**src/rtl/csr_pkg.sv**
```systemverilog
// Shared definitions for the CSR access unit: Zicsr funct3 codes,
// read-modify-write operation codes, well-known CSR addresses and the
// access sequencer state type.
package csr_pkg;

  // Zicsr funct3 encodings (bit 2 selects the immediate form)
  localparam logic [2:0] CSR_RW  = 3'b001;
  localparam logic [2:0] CSR_RS  = 3'b010;
  localparam logic [2:0] CSR_RC  = 3'b011;
  localparam logic [2:0] CSR_RWI = 3'b101;
  localparam logic [2:0] CSR_RSI = 3'b110;
  localparam logic [2:0] CSR_RCI = 3'b111;

  // Low two funct3 bits select the read-modify-write operation
  localparam logic [1:0] OP_NONE = 2'b00;
  localparam logic [1:0] OP_RW   = 2'b01;
  localparam logic [1:0] OP_RS   = 2'b10;
  localparam logic [1:0] OP_RC   = 2'b11;

  // CSR addresses the unit and its neighbours care about
  localparam logic [11:0] CSR_CYCLE     = 12'hB00;
  localparam logic [11:0] CSR_CYCLEH    = 12'hB80;
  localparam logic [11:0] CSR_MVENDORID = 12'hF11;
  localparam logic [11:0] CSR_MARCHID   = 12'hF12;

  // Access sequencer states
  typedef enum logic [1:0] {
    ST_IDLE,
    ST_READ,
    ST_WRITE,
    ST_RESP
  } state_t;

endpackage

```
**src/rtl/csr_alu.sv**
```systemverilog
// Combinational write-data generator for the read-modify-write sequence:
// plain write, bit set or bit clear of the old CSR value.
module csr_alu
  import csr_pkg::*;
#(
  parameter int XLEN = 32
) (
  input  logic [1:0]      op,
  input  logic [XLEN-1:0] old,
  input  logic [XLEN-1:0] src,
  output logic [XLEN-1:0] wdata
);

  // Select the new CSR value from the old value and the source operand
  always_comb begin
    wdata = '0;
    case (op)
      OP_RW:   wdata = src;
      OP_RS:   wdata = old | src;
      OP_RC:   wdata = old & ~src;
      default: wdata = '0;
    endcase
  end

endmodule

```
**src/rtl/csr_unit.sv**
```systemverilog
// Initiator side of the CSR access port. Accepts one Zicsr instruction at a
// time, reads the CSR, optionally writes the modified value back, and returns
// the old value (or an illegal-access flag) to the consumer.
module csr_unit
  import csr_pkg::*;
#(
  parameter int XLEN = 32,
  parameter int AW   = 12
) (
  input  logic            clock,
  input  logic            reset,
  input  logic            req_valid,
  output logic            req_ready,
  input  logic [2:0]      req_funct3,
  input  logic [AW-1:0]   req_addr,
  input  logic [XLEN-1:0] req_rs1,
  input  logic [4:0]      req_src_idx,
  output logic            resp_valid,
  input  logic            resp_ready,
  output logic [XLEN-1:0] resp_rdata,
  output logic            resp_illegal,
  output logic            csr_wen,
  output logic [AW-1:0]   csr_addr,
  output logic [XLEN-1:0] csr_wdata,
  input  logic [XLEN-1:0] csr_rdata
);

  state_t          state;
  state_t          next_state;

  logic [1:0]      op_q;
  logic [AW-1:0]   addr_q;
  logic [XLEN-1:0] src_q;
  logic [4:0]      src_idx_q;
  logic [XLEN-1:0] old_q;
  logic            illegal_q;

  logic            do_write;
  logic            illegal;
  logic [XLEN-1:0] alu_wdata;
  logic [XLEN-1:0] src_sel;

  // Immediate forms use the rs1 field itself as a zero-extended operand
  assign src_sel = req_funct3[2] ? {{(XLEN-5){1'b0}}, req_src_idx} : req_rs1;

  // Set/clear with a zero source (x0 or uimm 0) must not write, so that
  // read-only CSRs can be read with CSRRS/CSRRC without trapping
  assign do_write = (op_q == OP_RW) || (src_idx_q != 5'd0);
  assign illegal  = (op_q == OP_NONE) ||
                    (do_write && (addr_q[AW-1:AW-2] == 2'b11));

  // The address tracks the latched request so it holds its last value in IDLE
  assign csr_addr = addr_q;

  csr_alu #(
    .XLEN(XLEN)
  ) u_alu (
    .op   (op_q),
    .old  (old_q),
    .src  (src_q),
    .wdata(alu_wdata)
  );

  // State register; reset abandons any in-flight access immediately
  always_ff @(posedge clock or posedge reset) begin
    if (reset) begin
      state <= ST_IDLE;
    end else begin
      state <= next_state;
    end
  end

  // Latch the request on accept and capture the old value and legality in READ
  always_ff @(posedge clock or posedge reset) begin
    if (reset) begin
      op_q      <= OP_NONE;
      addr_q    <= '0;
      src_q     <= '0;
      src_idx_q <= '0;
      old_q     <= '0;
      illegal_q <= 1'b0;
    end else begin
      case (state)
        ST_IDLE: begin
          if (req_valid) begin
            op_q      <= req_funct3[1:0];
            addr_q    <= req_addr;
            src_q     <= src_sel;
            src_idx_q <= req_src_idx;
          end
        end
        ST_READ: begin
          old_q     <= csr_rdata;
          illegal_q <= illegal;
        end
        default: begin
        end
      endcase
    end
  end

  // Next-state and output decode; all outputs are pure functions of registers
  always_comb begin
    next_state   = state;
    req_ready    = 1'b0;
    resp_valid   = 1'b0;
    resp_rdata   = '0;
    resp_illegal = 1'b0;
    csr_wen      = 1'b0;
    csr_wdata    = '0;
    case (state)
      ST_IDLE: begin
        req_ready = 1'b1;
        if (req_valid) begin
          next_state = ST_READ;
        end
      end
      ST_READ: begin
        if (illegal || !do_write) begin
          next_state = ST_RESP;
        end else begin
          next_state = ST_WRITE;
        end
      end
      ST_WRITE: begin
        csr_wen    = 1'b1;
        csr_wdata  = alu_wdata;
        next_state = ST_RESP;
      end
      ST_RESP: begin
        resp_valid   = 1'b1;
        resp_illegal = illegal_q;
        resp_rdata   = illegal_q ? '0 : old_q;
        if (resp_ready) begin
          next_state = ST_IDLE;
        end
      end
      default: begin
        next_state = ST_IDLE;
      end
    endcase
  end

endmodule

```
**config.mk**
```make
export PLATFORM = asap7
export DESIGN_NAME = csr_unit
export DESIGN_NICKNAME = d
export VERILOG_FILES = /design/src/rtl/csr_pkg.sv /design/src/rtl/csr_alu.sv /design/src/rtl/csr_unit.sv
export SDC_FILE = /design/constraint.sdc
export NUM_CORES = 1
export LEC_CHECK = 0
export BUFFER_PORTS_ARGS = -buffer_cell BUFx2_ASAP7_75t_R
export CORE_MARGIN = 1.5
export CORE_UTILIZATION = 24
export CORNER = TC
export DETAILED_ROUTE_END_ITERATION = 7
export PLACE_DENSITY = 0.55
export SYNTH_ARGS = -nofsm -noshare
export SYNTH_HDL_FRONTEND = slang
export SYNTH_HIERARCHICAL = 1
export SYNTH_MINIMUM_KEEP_SIZE = 0
export SYNTH_SLANG_ARGS = --single-unit
```
**constraint.sdc**
```tcl
# times in ps, capacitances in fF
create_clock -name clock -period 520 [get_ports clock]
set_clock_uncertainty 15 [all_clocks]
set_input_delay 78 -clock clock [delete_from_list [all_inputs] [get_ports clock]]
set_output_delay 78 -clock clock [all_outputs]
set_load 3 [all_outputs]
```
## After elaboration in Yosys (flattened, before gate mapping)

Cells that the tools add are included.
W data, S select, Z words.

- Equal/unequal tests: 9
- Multiplexer cells: 13
- Bitwise operators: 3
- Reduce and logical (&&, ||, !) cells: 10

Operators by type and width:

| cell | count |
|---|---|
| $mux W32 | 4 |
| $pmux W32 S3 | 1 |
| $and A32 B32 Y32 | 1 |
| $not A32 Y32 | 1 |
| $or A32 B32 Y32 | 1 |
| $eq A2 B2 Y1 const B | 5 |
| $pmux W2 S4 | 1 |
| $mux W1 | 5 |
| $reduce_bool A5 Y1 | 1 |
| $eq A2 B1 Y1 const B | 2 |
| $logic_not A2 Y1 | 2 |
| $mux W2 | 2 |
| $ne A2 B2 Y1 const B | 2 |
| $reduce_and A2 Y1 | 2 |
| $logic_or A1 B1 Y1 | 3 |
| $logic_and A1 B1 Y1 | 1 |
| $logic_not A1 Y1 | 1 |

- Flip-flop bits (word level): 86
- Input port bits: 88
- Output and inout port bits: 80
- Word-level logic and storage cells: 42

## Longest topological paths before layout

Gate-level depths: netlist of the first run.

- Depth after elaboration: 7
- Mapped depth: 7
- Depth with buffers taken out: 5

## Modules after synthesis

The synthesis of the first run kept the hierarchy.

Modules (own cells, without submodules):

| module | times used | cells each | area an instance (µm²) | seq. area each (µm²) |
|---|---|---|---|---|
| csr_unit | 1 | 471 | 64.414 | 32.601 |
| csr_alu | 1 | 139 | 13.632 | 0.000 |

## Worst setup path after synthesis of the first run

No wires, ideal clock.

- Path type: reg2out
- Start: register op_q[0]
- End: output port csr_wdata[10]
- Arrival time: 220.4 ps
- Required time: 427.0 ps
- Setup slack: 206.6 ps
- Stages on the path, launching flop included: 8
- Buffers on the path: 2
- Path through: DFFASRHQNx1 -> INVx1 -> BUFx6f -> BUFx12f -> NAND2x1 -> OA21x2 -> AO21x2 -> AND3x1

- Word-level cells in the longest chain between the ends: 3

Ends and longest elaborated chain:

| element | line | RTL |
|---|---|---|
| start: declaration | csr_unit.sv:31 | `logic [1:0] op_q;` |
| start signal: assignment | csr_unit.sv:86 | `op_q <= req_funct3[1:0];` |
| $eq A2 B2 Y1 or $eq A2 B1 Y1 (tied branches) | csr_alu.sv:17 | `case (op)` |
| $pmux W32 S3 * | csr_alu.sv:17 |  |
| net alu_wdata[10] | csr_unit.sv:40 | `logic [XLEN-1:0] alu_wdata;` |
| $mux W32 * | csr_unit.sv:111 | `case (state)` |
| end: declaration | csr_unit.sv:24 | `output logic [XLEN-1:0] csr_wdata,` |

Mark *: on every way through the listed nets, which the timed path passes. The rest lies on a longest branch.

## Worst setup path in the final report of the first run

- Start: register op_q[0]
- End: output port csr_wdata[22]

The elaborated chain is that of the path after synthesis.

==> results of run 1 <==
[worst reg2reg max path, delay by kind of cell, from the launching register on]
kind                   cells  stage delay (ps)
AOI/OAI and AO/OA          1               59
and+or+nand+nor            1               80
DFF                        1               71
buffers and inverters      2               84
[registers in the layout, indices dropped and copies added (netlist names)]
register	cells
state	2
illegal_q	1
src_q	32
src_idx_q	5
csr_addr	12
op_q	2
old_q	32
[placed cells by master (no fill, tap or decap)]
master / synthesis / layout
BUFx8: 0 / 1
BUFx4: 0 / 9
NAND2x1: 44 / 44
INVx2: 1 / 3
OA21x2: 83 / 83
BUFx6f: 7 / 2
AO211x2: 2 / 2
TIEHIx1: 1 / 86
AO21x2: 56 / 56
AND3x1: 92 / 92
AND2x2: 3 / 3
INVx3: 0 / 3
DFFASRHQNx1: 86 / 86
BUFx3: 15 / 9
BUFx2: 25 / 171
OA211x2: 5 / 5
AND4x1: 3 / 3
NAND3x1: 2 / 2
NOR2x1: 33 / 33
AOI21x1: 8 / 8
INVx1: 88 / 85
OR2x2: 15 / 15
OR3x1: 33 / 33
INVx4: 0 / 1
AO22x1: 1 / 1
AO21x1: 3 / 3
[timing repair]
item / 4_1_cts / 5_1_grt
hold endpoints to repair: 1 / 0
setup endpoints to repair: 0 / 0
resized for setup: 0 / 0
hold buffers: 1 / 0
[stage by stage]
stage | hold slack, ps | power (mW) | util [%]
after floorplan | 41.0 | 1.09 | -
after global placement | 42.9 | 1.22 | 29.3
after detailed placement | 43.4 | 1.22 | 29.3
after CTS | 13.6 | 1.34 | 29.8
after global routing | 11.8 | 1.38 | 29.8
final | 16.9 | 1.32 | 29.8
[layer usage]
metal  global-route usage, %  up-vias  wire length [um]
M4                      2.46      112               201
M1                         -     2353                 -
M3                      11.4      381              1000
M6                         0        0                 0
M2                      13.3     3427               916
M7                         0        -                 0
M5                      1.73        2                93
[power groups by stage]
stage	logic (mW)	registers (mW)	clock network, mW
2_1_floorplan	0.722	0.366	0
3_3_place_gp	0.839	0.378	0
3_5_place_dp	0.843	0.379	0
4_1_cts	0.845	0.373	0.120
5_1_grt	0.880	0.377	0.126
6_report	0.837	0.372	0.116
[cell families after synthesis]
family                 count (synthesis)  share of synthesized area, %
buffers and inverters                140                          11.5
AOI/OAI and AO/OA                    158                          21.2
other                                  1                        0.0560
DFF                                   86                          41.8
and+or+nand+nor                      225                          25.5
[final timing paths]
kind	start	end	slack [ps]	depth (start not counted)
setup / recovery	op_q[0]	csr_wdata[22]	52	6
hold / removal	req_src_idx[1]	src_idx_q[1]	17	2
setup reg to reg	state[0]	old_q[9]	194	4
hold reg to reg	src_q[0]	src_q[0]	42	1
max in group asynchronous	reset	src_q[22]	333	3
min in group asynchronous	reset	csr_addr[9]	45	2
[cell type report]
class | count | area share, %
well taps | 132 | 4.03
inverters | 89 | 4.15
clock buffers | 13 | 1.37
flip-flops and latches | 86 | 34.1
multi-input cells | 383 | 38.2
repair buffers | 179 | 14.0
clock inverters | 3 | 0.244
tie cells | 86 | 3.94
==> metrics.txt, run 1 <==
fin cells=971; RSZ-0062 raised after global routing=no; Clk Latency, worst-skew pair=67 ps; Net Sw Power=0.563 mW; clock buffer depth=2; Mapped Cells=610; HP Class=in -> reg; Fin. Hold Viols=0; worst slack, placed=125 ps; Synth Register Bits=86; Post-Route WL=2.21 mm; largest delay contributor family on the critical path=buffers and inverters; max-slew violations=0; antenna cells=0; share of post-route cells with drive strength above 1=43.3%; yosys warns=33; switching share of power=42.5%; crit-path max FO=34; fillers=1614; DP Cell Count=954; Leak Pwr=68.8 nW; Max transition margin=24.3%; Layout area overhead=22.3%; Buf/Inv on CP=2; Highest Clock Rate=2140 MHz; critical path type=reg -> out; Synth top area share=41.8%; post-detail-place hpwl=1.56 mm; sequential share of power=28.1%; first-pass GRT wire length=3.18 mm; multi-input logic area=36.4 um^2; WP data required=427 ps; total gr overflow=0; level count of the clock H-tree=3; pwr dens=13900 nW/um^2; P_int=0.761 mW; sequential cell area=32.6 um^2; GP Congestion=0.527; Post-route DRC=0; final net count=922; Fin Setup TNS=0 ps; vias in the first global route=5706; Via density=6.46; Post-synth ARST share=100%; syn avg cell area=0.128 um^2; logic gate share of total power=63.2%; Synth cell types=24; Post-DP Area=93.9 um^2; CP max stage cell=INVx2; Seq/Total Area, Yosys=41.8%; core region area=320 um^2; Final period util=89.9%; IO Count=168; # rows=66; actual slew at the worst max-slew pin=242 ps; VDD IR-drop max=2660 uV; Max Cap Viol=0; CTS tree=done; clk slew on worst S/H paths=28 ps; DRT Pass-1 Iters=4; Die H=21.0 um; Crit path largest cell delay=79 ps; Area contributors post-synth=DFFASRHQNx1 (42%), OA21x2 (11%), AND3x1 (10%), AO21x2 (7.3%), INVx1 (4.9%); GRT Util Overall=5.92%; Clock Tree Root=BUFx4; port bufs=167; status=finished, final reports clean; crit path capture type=output pin; crit start category=flip-flop; dominant cell type by area after synthesis=DFFASRHQNx1; min cycle time layout=468 ps; CTS buffer count=9; Vias=6275; setup violators final=0; final setup margin=52.5 ps; most frequent cell after synthesis=AND3x1; die area=442 um^2; Initial Util=24.4%; portion of total power attributed to the clock network=8.7%; postcts setup bufs=0; Synth top cells by count=AND3x1 (92), INVx1 (88), DFFASRHQNx1 (86), OA21x2 (83), AO21x2 (56); Post-synth top flop=DFFASRHQNx1; Clock Sink Count=86; cells along the critical path=INVx2 -> NAND2x1 -> OA21x2 -> AO21x2 -> AND3x1 -> BUFx2; mapped cell area=78.0 um^2; Final Cell Area=95.5 um^2; Post-DRT Antenna Nets=0; largest net degree at the start of global routing=74; Die Wd=21.0 um; Arrival @ worst endpoint=375 ps; number of DRC markers in iteration 0=116; wire per inst=2.28 um
Power figures use the tool's default switching activity.
==> run 2: changes to the inputs <==
Settings changed: ABC_AREA set to 1, PLACE_DENSITY 0.55 to 0.56.
==> metrics.txt, run 2 <==
fin cells=943; Arrival @ worst endpoint=363 ps; most frequent cell after synthesis=INVx1; Post-synth top flop=DFFASRHQNx1; status=finished, final reports clean; Synth top area share=43.5%; Synth Register Bits=86; sequential share of power=32.0%; P_int=0.614 mW; Via density=5.91; Synth cell types=21; pwr dens=12400 nW/um^2; Fin Setup TNS=0 ps; Critical R2R Launch=state[0]; wire per inst=2.09 um; Initial Util=24.6%; number of DRC markers in iteration 0=88; Final period util=87.8%; hold_buf cts=0; Final Cell Area=92.9 um^2; Clock Sink Count=86; portion of total power attributed to the clock network=10.2%; crit-path max FO=32; final net count=898; first-pass GRT wire length=3.01 mm; HP Class=in -> reg; Clock Tree Root=BUFx4; GRT Util Overall=5.60%; Synth top cells by count=INVx1 (118), AND3x1 (91), AO21x1 (86), DFFASRHQNx1 (86), NOR2x1 (62); post-detail-place hpwl=1.51 mm; RSZ-0062 raised after global routing=no; die area=427 um^2; total gr overflow=0; clk slew on worst S/H paths=29 ps; WP data required=427 ps; mapped cell area=74.9 um^2; CTS buffer count=9; Critical R2R Capture=src_q[21]; commonest non-fill, non-tap cells in the layout=BUFx2 (169), INVx1 (116), AND3x1 (91); share of post-route cells with drive strength above 1=25.6%; switching share of power=46.8%; vias in the first global route=5242; DP Cell Count=927; DRT Pass-1 Iters=2; actual slew at the worst max-slew pin=241 ps; Post-synth ARST share=100%; Leak Pwr=62.3 nW; Vias=5571; IO Count=168; most common cell after layout, fill and taps aside=BUFx2; Hold WS=11.7 ps; antenna cells=0; Mapped Cells=578; total power=1.16 mW; core region area=304 um^2; critical path endpoint=csr_wdata[25]; Max Cap Viol=0; Clk Latency, worst-skew pair=66 ps; r2r setup slk=157 ps; post_cts resized=0; Post-DP Area=91.3 um^2; Seq/Total Area, Yosys=43.5%; Post-route DRC=0; min cycle time layout=456 ps; max-slew violations=0; Die H=20.7 um; crit start category=flip-flop; VDD IR-drop max=3110 uV; port bufs=167; Highest Clock Rate=2190 MHz; Layout area overhead=24.1%; CTS tree=done; setup violators final=0; Fin. Hold Viols=0; syn avg cell area=0.130 um^2; fillers=1537; Post-DRT Antenna Nets=0; Max transition margin=24.6%; level count of the clock H-tree=3; dominant cell type by area after synthesis=DFFASRHQNx1; Die Wd=20.7 um; GP Congestion=0.535; Net Sw Power=0.541 mW; logic gate share of total power=57.8%; Worst Reg-to-Reg Cells=4; clock buffer depth=2; Setup crit start=op_q[1]; crit path capture type=output pin; Post-Route WL=1.97 mm; yosys warns=33; Area contributors post-synth=DFFASRHQNx1 (44%), AND3x1 (11%), AO21x1 (10%), NOR2x1 (7.2%), NAND3x1 (7.1%); # rows=64; largest net degree at the start of global routing=57; postcts setup bufs=0; critical path type=reg -> out
run 2: cell count changes in the layout (fill, tap and decap cells not counted), sizes merged, moves of 29 or more:
cell / before / now
NAND3: 2 / 33
AO21: 59 / 88
OA21: 83 / 1
OAI21: 0 / 35
NAND2: 44 / 6
OR3: 33 / 0
NOR2: 33 / 62
INV: 92 / 124
run 2: kinds of logic after synthesis:
family          synth area share [%]
flops                           43.5
simple gates                    27.2
xor+xnor                       0.234
compound gates                  16.4
buf+inv                         12.6
other cells                   0.0584
run 2: cell type report:
cell class / count / area, um^2 / area share [%]
well taps: 128 / 3.73 / 4.02
clock buffers: 12 / 1.27 / 1.37
tie cells: 86 / 3.76 / 4.05
flip-flops and latches: 86 / 32.6 / 35.1
repair buffers: 176 / 13.1 / 14.1
multi-input cells: 331 / 32.8 / 35.3
inverters: 120 / 5.32 / 5.73
clock inverters: 4 / 0.365 / 0.392
run 2: how the worst min path moves through the flow:
stage	from	endpoint	slack [ps]	depth (start not counted)
floorplan	src_q[10]	src_q[10]	53	2
global placement	src_q[15]	src_q[15]	55	2
detailed placement	src_q[15]	src_q[15]	55	2
CTS	csr_rdata[9]	old_q[9]	9	2
global route	csr_rdata[10]	old_q[10]	5	2
finish	csr_rdata[9]	old_q[9]	12	2
run 2: power groups by stage:
| stage | registers, mW | logic [mW] | clock network, mW |
|---|---|---|---|
| after floorplan | 0.366 | 0.584 | 0 |
| after global placement | 0.375 | 0.673 | 0 |
| after detailed placement | 0.376 | 0.676 | 0 |
| after CTS | 0.370 | 0.677 | 0.123 |
| after global routing | 0.376 | 0.709 | 0.128 |
| final | 0.369 | 0.668 | 0.118 |
run 2: per-layer routing:
layer	global-route usage (%)	vias to the layer above	wire length, um
M3	10.8	279	919
M4	2.44	109	160
M1	-	2206	-
M6	0	0	0
M2	12.4	2977	803
M7	0	-	0
M5	1.74	0	88
run 2: through the flow:
stage	worst slack, ps	util (%)
2_1_floorplan	201	-
3_3_place_gp	151	30.0
3_5_place_dp	145	30.0
4_1_cts	67.3	30.5
5_1_grt	51.1	30.5
6_report	63.7	30.5
run 2: worst max-delay path, stage by stage (launching register included):
cell and delay [ps]:
DFFASRHQNx1 83, INVx2 18, BUFx3 53, NAND3x1 51, OAI21x1 17, AND3x1 19
BUFx2 24
==> run 3: changes to the inputs <==
Settings changed: CORE_ASPECT_RATIO set to 0.6.
==> metrics.txt, run 3 (synthesized netlist as in run 2, its figures left out) <==
vias in the first global route=5382; CTS buffer count=9; largest net degree at the start of global routing=55; number of DRC markers in iteration 0=116; sequential cell area=32.6 um^2; final core utilization=30.3%; Die H=16.7 um; Initial Util=24.3%; hold_buf cts=0; HP Class=in -> reg; multi-input logic area=32.8 um^2; total gr overflow=0; Final period util=85.0%; Clock Sink Count=86; Post-route DRC=0; pwr dens=13000 nW/um^2; port bufs=167; final net count=900; Fin Setup TNS=0 ps; crit start category=flip-flop; Via density=6.30; clk slew on worst S/H paths=18 ps; Post-DRT Antenna Nets=0; commonest non-fill, non-tap cells in the layout=BUFx2 (167), INVx1 (116), AND3x1 (91); Clk Latency, worst-skew pair=57 ps; share of post-route cells with drive strength above 1=25.7%; antenna cells=0; max-slew violations=0; postcts setup bufs=0; post-detail-place hpwl=1.75 mm; WP data required=427 ps; level count of the clock H-tree=3; Die Wd=25.8 um; Arrival @ worst endpoint=349 ps; Max transition margin=35.0%; wl on M2=1.03 mm; M3 WL=934 um; GRT Util Overall=6.48%; Vias=5775; Layout area overhead=24.3%; critical path type=reg -> out; min cycle time layout=442 ps; IO Count=168; Post-Route WL=2.29 mm; actual slew at the worst max-slew pin=208 ps; crit-path max FO=22; status=finished, final reports clean; die area=430 um^2; DP Cell Count=901; fillers=1518; Leak Pwr=64.0 nW; GP Congestion=0.553; core region area=308 um^2; DRT Pass-1 Iters=4; post_cts resized=0; M4 wire len=188 um; setup violators final=0; VDD IR-drop max=2900 uV; first-pass GRT wire length=3.35 mm; Highest Clock Rate=2260 MHz; Fin. Hold Viols=0; wire per inst=2.50 um; Clock Tree Root=BUFx8; Max Cap Viol=0; CTS tree=done; crit path capture type=output pin; fin cells=916; clock buffer depth=2; RSZ-0062 raised after global routing=no; # rows=50; most common cell after layout, fill and taps aside=BUFx2
run 3: critical path, stage by stage, from the launching register on:
cell and delay, ps:
DFFASRHQNx1 67, INVx1 26, XNOR2x1 61, BUFx6f 45, OAI21x1 22, AND3x1 26
BUFx2 25
run 3: cell type report:
cell class | instances | share of cell area [%]
clock buffers | 13 | 2.47
multi-input cells | 331 | 35.2
repair buffers | 178 | 14.2
inverters | 120 | 5.72
clock inverters | 2 | 0.172
tie cells | 86 | 4.04
flip-flops and latches | 86 | 35.0
well taps | 100 | 3.13
run 3: metrics by stage:
step,area (um^2),hold slack (ps),worst slack [ps],total power [mW]
floorplan,78.6,53.4,201,0.949
global placement,90.6,55.2,150,1.06
detailed placement,90.6,55.0,149,1.07
CTS,93.1,21.7,83.0,1.23
global route,93.1,20.3,61.5,1.27
finish,93.1,25.9,77.9,1.21
run 3: path summary, 6_finish.rpt:
path                              start             to  slack, ps  cells past startpoint
max                             op_q[0]  csr_wdata[13]         78                      6
min                        req_addr[11]   csr_addr[11]         26                      2
max reg2reg                    state[0]       src_q[7]        153                      4
min reg2reg                   src_q[31]      src_q[31]         55                      2
max in group asynchronous         reset       state[0]        317                      3
min in group asynchronous         reset    csr_addr[5]         35                      2
run 3: power by group:
part / internal, mW / leakage (nW) / switching (mW)
Clock: 0.0877 / 3.35 / 0.0715
Sequential: 0.307 / 14.3 / 0.0621
Combinational: 0.261 / 46.3 / 0.423
run 3: per-layer routing:
layer	vias up	track usage [%]	share of wire (%)
M7	-	0	0
M4	118	3.22	8.2
M2	3151	15.5	45
M3	298	10.9	41
M5	0	2.37	5.9
M1	2208	-	-
M6	0	0	0
